$ cat src/rtl/useq_ctrl.sv
// Microprogram sequencer: holds the uPC that addresses the control store,
// steps it one microword per cycle, performs the operand (sb) and execute (ib)
// decode dispatches, stalls on memory, stops on the halt opcode and counts
// retired instructions.
module useq_ctrl #(
    parameter int UADDR_W = 6,   // control-store layout below assumes 6
    parameter int CNT_W   = 16
) (
    input  logic               clk,
    input  logic               reset,
    input  logic               start,
    input  logic [2:0]         ib,
    input  logic [2:0]         sb,
    input  logic [1:0]         nac,
    input  logic               uwait,
    input  logic               mem_ready,
    output logic [UADDR_W-1:0] uaddr,
    output logic               running,
    output logic               halted,
    output logic               stall,
    output logic [CNT_W-1:0]   instr_cnt
);

    typedef enum logic [1:0] {
        ST_IDLE   = 2'd0,
        ST_RUN    = 2'd1,
        ST_HALTED = 2'd2
    } state_t;

    // Next-address-control encodings of the current microword.
    localparam logic [1:0] NAC_NEXT      = 2'b00;
    localparam logic [1:0] NAC_DISP_OPER = 2'b01;
    localparam logic [1:0] NAC_DISP_EXEC = 2'b10;
    localparam logic [1:0] NAC_FETCH     = 2'b11;

    state_t               state_q, state_d;
    logic [UADDR_W-1:0]   uaddr_q, uaddr_d;
    logic [CNT_W-1:0]     cnt_q,   cnt_d;

    // Routine entry points: operand routines live in the lower half of the
    // store, execute routines in the upper half, four words per routine.
    logic [UADDR_W-1:0]   oper_target;
    logic [UADDR_W-1:0]   exec_target;

    assign oper_target = UADDR_W'({1'b0, sb, 2'b00});
    assign exec_target = UADDR_W'({1'b1, ib, 2'b00});

    assign running   = (state_q == ST_RUN);
    assign halted    = (state_q == ST_HALTED);
    // A waiting microword releases in the same cycle memory is ready, so the
    // handshake costs no extra cycle.
    assign stall     = running & uwait & ~mem_ready;
    assign uaddr     = uaddr_q;
    assign instr_cnt = cnt_q;

    // State, uPC and retired-instruction counter registers.
    always_ff @(posedge clk) begin
        // NOTE: sequential state uses non-blocking assignments so every
        // register samples the pre-edge values of the others.
        if (reset) begin
            state_q <= ST_IDLE;
            uaddr_q <= '0;
            cnt_q   <= '0;
        end else begin
            state_q <= state_d;
            uaddr_q <= uaddr_d;
            cnt_q   <= cnt_d;
        end
    end

    // Next-state, next-uPC and counter logic; stall takes priority over nac.
    always_comb begin
        // NOTE: every output of this block gets a default first, so no path
        // leaves a signal unassigned and no latch is inferred.
        state_d = state_q;
        uaddr_d = uaddr_q;
        cnt_d   = cnt_q;

        unique case (state_q)
            ST_IDLE, ST_HALTED: begin
                uaddr_d = '0;
                if (start) begin
                    state_d = ST_RUN;
                end
            end

            ST_RUN: begin
                if (!stall) begin
                    unique case (nac)
                        NAC_NEXT: begin
                            uaddr_d = uaddr_q + UADDR_W'(1);
                        end
                        NAC_DISP_OPER, NAC_DISP_EXEC: begin
                            // An instruction without an operand phase falls
                            // straight through to its execute dispatch.
                            if (nac == NAC_DISP_OPER && sb != 3'd0) begin
                                uaddr_d = oper_target;
                            end else if (ib != 3'd0) begin
                                uaddr_d = exec_target;
                            end else begin
                                // Halt opcode: stop without retiring.
                                state_d = ST_HALTED;
                                uaddr_d = '0;
                            end
                        end
                        NAC_FETCH: begin
                            uaddr_d = '0;
                            cnt_d   = cnt_q + CNT_W'(1);
                        end
                        default: begin
                            uaddr_d = uaddr_q;
                        end
                    endcase
                end
            end

            default: begin
                state_d = ST_IDLE;
                uaddr_d = '0;
            end
        endcase
    end

endmodule

$ cat config.mk
export PLATFORM = asap7
export DESIGN_NAME = useq_ctrl
export DESIGN_NICKNAME = d
export VERILOG_FILES = /design/src/rtl/useq_ctrl.sv
export SDC_FILE = /design/constraint.sdc
export NUM_CORES = 1
export LEC_CHECK = 0
export ABC_CLOCK_PERIOD_IN_PS = 220
export BUFFER_PORTS_ARGS = -buffer_cell BUFx2_ASAP7_75t_R
export CORE_ASPECT_RATIO = 0.7
export CORE_MARGIN = 1.2
export CORE_UTILIZATION = 42
export CORNER = BC
export CTS_BUF_LIST = BUFx8_ASAP7_75t_R
export CTS_CLUSTER_SIZE = 12
export DETAILED_ROUTE_END_ITERATION = 12
export GPL_TIMING_DRIVEN = 0
export PLACE_DENSITY_LB_ADDON = 0.05
export SLEW_MARGIN = 20
export SYNTH_ARGS = -nofsm -noshare
export SYNTH_HDL_FRONTEND = slang
export SYNTH_SLANG_ARGS = --single-unit
$ cat constraint.sdc
# times in ps, capacitances in fF
create_clock -name clk -period 220 [get_ports clk]
set_input_delay 33 -clock clk [delete_from_list [all_inputs] [get_ports clk]]
set_output_delay 33 -clock clk [all_outputs]
set_load 3 [all_outputs]
==> impl_metrics.csv, run 1 <==
group,metric,value,unit
status,outcome,"finished, final reports clean",
clocking,clockBufferDepth,2,
worst_setup_path,cp-end-kind,"output pin",
route,via_per_inst,6.93,
clocking,cts_tree,"built",
cells_and_area,seqCellArea,7.00,um2
yosys,synth_cell_types,37,
yosys,synth_top_area_share,34.0,%
die,fp.dieW,10.8,um
global_route,grt_max_degree,14,
route,drc,0,
worst_setup_path,reg2regPathDepth,5,
route,wl_m4,57,um
global_route,grt_pass1_wl,691,um
global_route,grt.overflow.total,0,
yosys,yosysTopAreaCell,"DFFHQNx1",
worst_setup_path,start_kind,"flop",
cells_and_area,synthToLayoutAreaGrowth,21.7,%
sta,setup_viol,0,
cells_and_area,layout_commonest_cell,"BUFx2",
clocking,cts_setup_buffers,0,
yosys,syn-mean-instance-area,0.123,um2
route,routedLengthm2,197,um
yosys,ys_seq_area_share,34.0,%
route,vias,1726,
route,drt_first_pass_iters,2,
worst_setup_path,crit_required,187,ps
yosys,synth_area,20.6,um2
sta,whs,12.3,ps
run,drv_cap,0,
route,wl,448,um
sta,max_freq,5000,MHz
cells_and_area,multi_input_area,11.6,um2
die,core_area,47.2,um2
pwr,peakVddDrop,0.00654,V
sta,fin_crit,200,ps
cells_and_area,drive_gt1_share,42.5,%
clocking,hold_buffers,0,
sta,final_max_slew_viol_count,0,
die,die_h,8.26,um
clocking,path_clk_slew,13,ps
die,fp.dieArea,88.9,um2
route,m3WireLength,172,um
worst_setup_path,arrival,167,ps
cells_and_area,layout_common_cells,"BUFx2, INVx1, DFFHQNx1",
clocking,post_cts_resized,0,
cells_and_area,final_nets,221,
clocking,cts-htree-levels,1,
place,placed_cells,245,
sta,rsz0062_at_grt,"false",
sta,hold_violations,0,
clocking,root_buffer,"BUFx8",
die,initial_core_util,43.7,%
worst_setup_path,setup.worst_path.class,"flop to output pin",
yosys,syn_inst,168,
place,numPortBuffers,35,
route,ant_nets,0,
yosys,synth_seq_cells,24,
clocking,cts.sinks,24,
route,dr.first_iter.drc_count,32,
cells_and_area,insertedDiodeCount,0,
place,gp_congestion,0.557,
place,hpwlAfterDp,359,um
min_path,whs_path_depth,2,
die,rows,21,
cells_and_area,finalNonFillerCells,249,
clocking,cts_buffers,3,
sta,slew-limit-headroom,87.0,%
pwr,power_density,13800,nW/um2
die,top_level_ports,38,
route,routedWlPerCell,1.80,um
global_route,grt_pass1_vias,1534,
pwr,power.leakage,16.3,nW
sta,max_slew.worst_pin.slew,41.7,ps
min_path,hold_path_class,"input port to flop",
yosys,synth_area_leaders,"DFFHQNx1, AND3x1, INVx1",
sta,finalSetupTns,0,ps
cells_and_area,fillers,276,
global_route,grt_util_all_layers,6.09,%
yosys,yosysWarnings,1,
sta,period_share,90.9,%
clocking,clk_latency,35,ps
yosys,syn-num-nets,181,
worst_setup_path,critPathMaxFanout,7,
sta,skew,2.22,ps
synthesized netlist by cell type:
cell       n
INVx3      1
NAND2x1    6
OR5x2      1
OA21x2     5
NOR2x1     6
AND2x2    11
OR5x1      6
AO21x1     8
BUFx2      2
AND3x1    15
OR4x1      6
AND2x4     2
AO221x1    2
OA211x2    4
AOI211x1   1
DFFHQNx1  24
INVx1     28
OR3x1      6
AO22x1     2
INVx2      2
AND5x1     1
AO32x1     2
AND4x2     1
OA31x2     1
BUFx6f     2
XNOR2x2    4
AND3x2     1
OR2x2      4
AO21x2     1
AO31x2     2
OA22x2     1
INVx5      1
OR4x2      1
OR3x2      2
AOI221x1   2
AOI21x1    1
AND4x1     3
where the power goes:
| group | internal [W] | total, W | switching [W] |
|---|---|---|---|
| Clock | 0.0000824 | 0.000135 | 0.0000530 |
| Combinational | 0.0000188 | 0.0000409 | 0.0000221 |
| Sequential | 0.000167 | 0.000168 | 0.00000182 |
cells by family after synthesis:
group           share of synthesized area (%)
flops                                    34.0
xor+xnor                                 3.12
simple gates                             33.5
buf+inv                                  9.49
compound gates                           19.9
metal layers:
| metal | global-route usage [%] | vias to the layer above | part of all wire, % |
|---|---|---|---|
| M1 | - | 670 | - |
| M2 | 15.5 | 914 | 44 |
| M3 | 9.63 | 119 | 38 |
| M4 | 3.16 | 23 | 13 |
| M5 | 1.88 | 0 | 4.7 |
| M6 | 0 | 0 | 0 |
| M7 | 0 | - | 0 |
registers in the layout (all words and copies together), names as in the netlist:
name       flops
state_q        2
instr_cnt     16
uaddr          6
metrics by stage:
step | setup slack (ps) | power, W | utilization, % | area (um2)
2_1_floorplan | 25.5 | 0.000203 | - | 20.6
3_3_place_gp | 16.0 | 0.000215 | 51.7 | 24.4
6_report | 19.9 | 0.000345 | 53.2 | 25.1
5_1_grt | 14.6 | 0.000352 | 53.2 | 25.1
3_5_place_dp | 16.1 | 0.000215 | 51.7 | 24.4
4_1_cts | 21.0 | 0.000347 | 53.2 | 25.1
final timing paths:
kind                       from       endpoint  slack (ps)
setup / recovery     state_q[0]          stall          20
hold reg to reg   instr_cnt[13]  instr_cnt[13]          46
setup reg to reg   instr_cnt[1]  instr_cnt[15]          20
hold / removal            reset     state_q[1]          12
layout make-up:
| class | count | share of cell area [%] |
|---|---|---|
| buffer | 4 | 1.75 |
| inverter | 32 | 6.05 |
| sequential | 24 | 27.9 |
| clock buffer | 4 | 2.79 |
| multi-input combinational | 108 | 46.4 |
| timing repair buffer | 35 | 10.2 |
| tap | 42 | 4.89 |
worst max-delay path, cell delays in order (launching register included):
cell and delay, ps:
DFFHQNx1 46, INVx1 17, AND2x4 19, NAND2x1 15
INVx2 14, BUFx2 20
No activity file was read; power rests on OpenSTA's default activity.
==> run 2, diff against run 1 <==
CELL_PAD_IN_SITES_DETAIL_PLACEMENT = 2   (was unset)
CELL_PAD_IN_SITES_GLOBAL_PLACEMENT = 2   (was unset)
CORE_ASPECT_RATIO = 1.1   (was 0.7)
CORE_UTILIZATION = 35   (was 42)
GPL_TIMING_DRIVEN = unset   (was 0)
==> run 2 against run 1 <==
Against the previous run: worst setup slack improved by 0.84 ps; via count decreased by 5.1%; register-to-register slack improved by 6 ps; non-clock buffer count increased by 1; total power increased by 0.48%; largest power group unchanged.
==> impl_metrics.csv, run 2 (same netlist as run 1, synthesis figures left out) <==
group,metric,value,unit
place,numPortBuffers,37,
die,fp.dieW,9.71,um
global_route,grt_pass1_wl,803,um
clocking,clockBufferDepth,2,
route,ant_nets,0,
global_route,grt_util_all_layers,6.00,%
worst_setup_path,start_kind,"flop",
pwr,power_density,13600,nW/um2
cells_and_area,layout_common_cells,"BUFx2, INVx1, DFFHQNx1",
worst_setup_path,arrival,166,ps
route,routedWlPerCell,1.86,um
worst_setup_path,critPathMaxFanout,7,
route,m3WireLength,240,um
sta,final_max_slew_viol_count,0,
route,vias,1638,
cells_and_area,multi_input_area,11.6,um2
die,top_level_ports,38,
min_path,whs_path_depth,2,
cells_and_area,largest_reg_flops,16,
run,drv_cap,0,
sta,fin_crit,199,ps
cells_and_area,fillers,394,
clocking,cts-htree-levels,1,
global_route,grt_pass1_vias,1679,
sta,rsz0062_at_grt,"false",
sta,max_slew.worst_pin.slew,58.7,ps
cells_and_area,insertedDiodeCount,0,
clocking,post_cts_resized,0,
clocking,root_buffer,"BUFx8",
route,drc,0,
route,highest_layer,"M5",
sta,finalSetupTns,0,ps
route,wl_m4,27,um
cells_and_area,synthToLayoutAreaGrowth,23.9,%
cells_and_area,design_area,25.5,um2
sta,slew-limit-headroom,81.6,%
sta,hold_violations,0,
global_route,grt_max_degree,14,
clocking,cts.sinks,24,
cells_and_area,drive_gt1_share,42.8,%
sta,max_freq,5020,MHz
cells_and_area,final_nets,222,
clocking,cts_setup_buffers,0,
place,hpwlAfterDp,417,um
place,gp_congestion,0.530,
worst_setup_path,cp-end-kind,"output pin",
die,die_h,10.4,um
worst_setup_path,reg2regPathDepth,5,
die,rows,29,
die,fp.dieArea,101,um2
pwr,peakVddDrop,0.00337,V
die,initial_core_util,36.3,%
route,wl,495,um
sta,setup_viol,0,
place,place_area,24.8,um2
clocking,cts_tree,"built",
route,dr.first_iter.drc_count,20,
cells_and_area,seqCellArea,7.00,um2
route,drt_first_pass_iters,3,
route,routedLengthm2,211,um
clocking,clk_latency,35,ps
status,outcome,"finished, final reports clean",
clocking,path_clk_slew,14,ps
sta,period_share,90.6,%
die,core_area,56.7,um2
route,via_per_inst,6.16,
pwr,power.leakage,16.3,nW
sta,skew,1.37,ps
clocking,hold_buffers,0,
global_route,grt.overflow.total,0,
min_path,hold_path_class,"input port to flop",
worst_setup_path,crit_required,187,ps
clocking,cts_buffers,3,
cells_and_area,layout_commonest_cell,"BUFx2",
worst_setup_path,setup.worst_path.class,"flop to output pin",
run 2: changes by cell type in the layout (fill, tap and decap cells not counted):
| cell | previous run | this run |
|---|---|---|
| BUFx3 | 0 | 3 |
| BUFx6f | 2 | 0 |
run 2: power by group:
| group | switching (W) | internal, W | total [W] |
|---|---|---|---|
| clock | 0.0000545 | 0.0000824 | 0.000137 |
| combinational | 0.0000222 | 0.0000188 | 0.0000410 |
| sequential | 0.00000183 | 0.000167 | 0.000169 |
run 2: path summary, 6_finish.rpt:
check               startpoint            end  slack [ps]
setup / recovery    state_q[0]          stall          21
hold / removal           reset   instr_cnt[8]          11
setup reg to reg  instr_cnt[3]  instr_cnt[15]          26
hold reg to reg   instr_cnt[8]   instr_cnt[8]          44
run 2: through the flow:
stage               worst slack (ps)  hold slack [ps]  instances  power, W  util (%)
CTS                             19.4             10.5        266  0.000349      45.0
global placement                22.9             43.8        262  0.000215      43.8
finish                          20.8             10.8        266  0.000346      45.0
floorplan                       25.5             40.9        168  0.000203         -
detailed placement              19.7             44.1        262  0.000215      43.8
global route                    12.4             11.2        266  0.000355      45.0
run 2: final cells by class:
cell class | count | area share [%]
multi-input cells | 108 | 45.6
well taps | 58 | 6.63
inverters | 32 | 5.95
repair buffers | 40 | 11.6
flip-flops and latches | 24 | 27.4
clock buffers | 4 | 2.74
run 2: layer usage:
metal / global-route usage (%) / up-vias
M1: - / 672
M2: 12.7 / 883
M3: 12.6 / 60
M4: 1.90 / 23
M5: 1.81 / 0
M6: 0 / 0
M7: 0 / -
run 2: critical path, cell delays in order, from the launching register on:
cell and delay, ps:
DFFHQNx1 46, INVx1 17, AND2x4 19, NAND2x1 14, INVx2 14, BUFx2 20
==> run 3, diff against run 2 <==
MAX_ROUTING_LAYER = M5   (was unset)
==> run 3 against run 2 <==
Against the previous run: clock skew down 0.14 ps; first-iteration DRC count up 80%; largest power group unchanged; count of clock-buffer cells in the layout unchanged; die area unchanged; global-route usage up 1.7 points; total power about the same; register-to-register slack worse by 3 ps; highest routed layer unchanged.
==> impl_metrics.csv, run 3 (same netlist as run 1, synthesis figures left out) <==
group,metric,value,unit
clocking,post_cts_resized,0,
pwr,power.leakage,16.3,nW
worst_setup_path,r2r_end,"instr_cnt[15]",
die,fp.dieArea,101,um2
route,ant_nets,0,
status,outcome,"finished, final reports clean",
pwr,peakVddDrop,0.00342,V
clocking,cts_setup_buffers,0,
route,wl,496,um
cells_and_area,layout_common_cells,"BUFx2, INVx1, DFFHQNx1",
sta,skew,1.23,ps
sta,max_slew.worst_pin.slew,61.6,ps
worst_setup_path,crit_required,187,ps
clocking,cts_buffers,3,
worst_setup_path,start_kind,"flop",
worst_setup_path,startpoint,"state_q[0]",
clocking,root_buffer,"BUFx8",
worst_setup_path,cpPeakStageDelay,47,ps
global_route,grt_util_all_layers,7.71,%
worst_setup_path,cp-end-kind,"output pin",
run,drv_cap,0,
die,die_h,10.4,um
worst_setup_path,worstSetupEndpoint,"stall",
sta,setup_viol,0,
sta,finalSetupTns,0,ps
cells_and_area,drive_gt1_share,42.8,%
clocking,cts-htree-levels,1,
route,drc,0,
sta,rsz0062_at_grt,"false",
worst_setup_path,reg2regPathDepth,5,
cells_and_area,insertedDiodeCount,0,
pwr,power_density,13600,nW/um2
sta,fin_crit,201,ps
worst_setup_path,setup.worst_path.class,"flop to output pin",
die,fp.dieW,9.71,um
die,top_level_ports,38,
route,drt_first_pass_iters,4,
min_path,hold_path_class,"input port to flop",
sta,slew-limit-headroom,80.8,%
sta,final_max_slew_viol_count,0,
worst_setup_path,critPathMaxFanout,7,
worst_setup_path,r2r_setup_slack,24,ps
clocking,cts.sinks,24,
cells_and_area,final_nets,222,
route,dr.first_iter.drc_count,36,
place,numPortBuffers,37,
global_route,grt.overflow.total,0,
place,place_area,24.8,um2
worst_setup_path,crit_slowest_cell,"DFFHQNx1",
worst_setup_path,arrival,168,ps
cells_and_area,design_area,25.5,um2
global_route,grt_max_degree,14,
cells_and_area,synthToLayoutAreaGrowth,23.9,%
die,initial_core_util,36.3,%
die,core_area,56.7,um2
worst_setup_path,r2r-start,"instr_cnt[3]",
route,routedWlPerCell,1.86,um
sta,max_freq,4980,MHz
global_route,grt_pass1_wl,790,um
clocking,hold_buffers,0,
route,via_per_inst,6.17,
place,gp_congestion,0.581,
cells_and_area,layout_commonest_cell,"BUFx2",
die,rows,29,
sta,hold_violations,0,
sta,period_share,91.2,%
clocking,cts_tree,"built",
global_route,grt_pass1_vias,1684,
worst_setup_path,path_cells,"INVx1 > AND2x4 > NAND2x1 > INVx2 > BUFx2",
clocking,clk_latency,35,ps
cells_and_area,largest_reg_flops,16,
clocking,clockBufferDepth,2,
place,hpwlAfterDp,407,um
clocking,path_clk_slew,13,ps
route,vias,1640,
## run 3: cell counts in the layout (fill, tap and decap cells not counted)
No cell type changed its count.
## run 3: power breakdown
part | internal [W] | switching (W)
sequential | 0.000167 | 0.00000187
clock | 0.0000824 | 0.0000545
combinational | 0.0000188 | 0.0000222
total | 0.000268 | 0.0000785
## run 3: worst max-delay path: cells and delay by family, from the launching register on
kind / cells / cell delay (ps)
buffers and inverters: 3 / 51
AND/OR/NAND/NOR: 2 / 34
flip-flops: 1 / 47
## run 3: how the worst min path moves through the flow
stage	from	endpoint	slack, ps	depth (start not counted)
after CTS	reset	state_q[1]	11	2
after global routing	reset	state_q[1]	12	2
after detailed placement	instr_cnt[8]	instr_cnt[8]	43	1
after floorplan	start	state_q[1]	41	2
final	reset	state_q[1]	12	2
after global placement	instr_cnt[8]	instr_cnt[8]	44	1
## run 3: per-layer routing
| layer | vias up | routed length [um] | global-route usage, % |
|---|---|---|---|
| M1 | 672 | - | - |
| M2 | 876 | 217 | 13.0 |
| M3 | 72 | 240 | 12.3 |
| M4 | 20 | 20 | 1.09 |
| M5 | 0 | 19 | 2.14 |
| M6 | 0 | 0 | - |
| M7 | - | 0 | - |
## run 3: layout make-up
| type | instances | area (um2) |
|---|---|---|
| inverter | 32 | 1.52 |
| tap | 58 | 1.69 |
| fill | 404 | 31.2 |
| timing repair buffer | 40 | 2.96 |
| clock buffer | 4 | 0.700 |
| multi-input combinational | 108 | 11.6 |
| sequential | 24 | 7.00 |
## run 3: stage by stage
stage / power [W] / hold WS [ps] / cells / worst slack (ps) / utilization, %
floorplan: 0.000203 / 40.9 / 168 / 25.5 / -
global placement: 0.000215 / 43.8 / 262 / 22.9 / 43.8
detailed placement: 0.000215 / 42.9 / 262 / 19.6 / 43.8
CTS: 0.000349 / 11.0 / 266 / 19.4 / 45.0
global route: 0.000354 / 12.1 / 266 / 12.8 / 45.0
finish: 0.000346 / 11.8 / 266 / 19.3 / 45.0
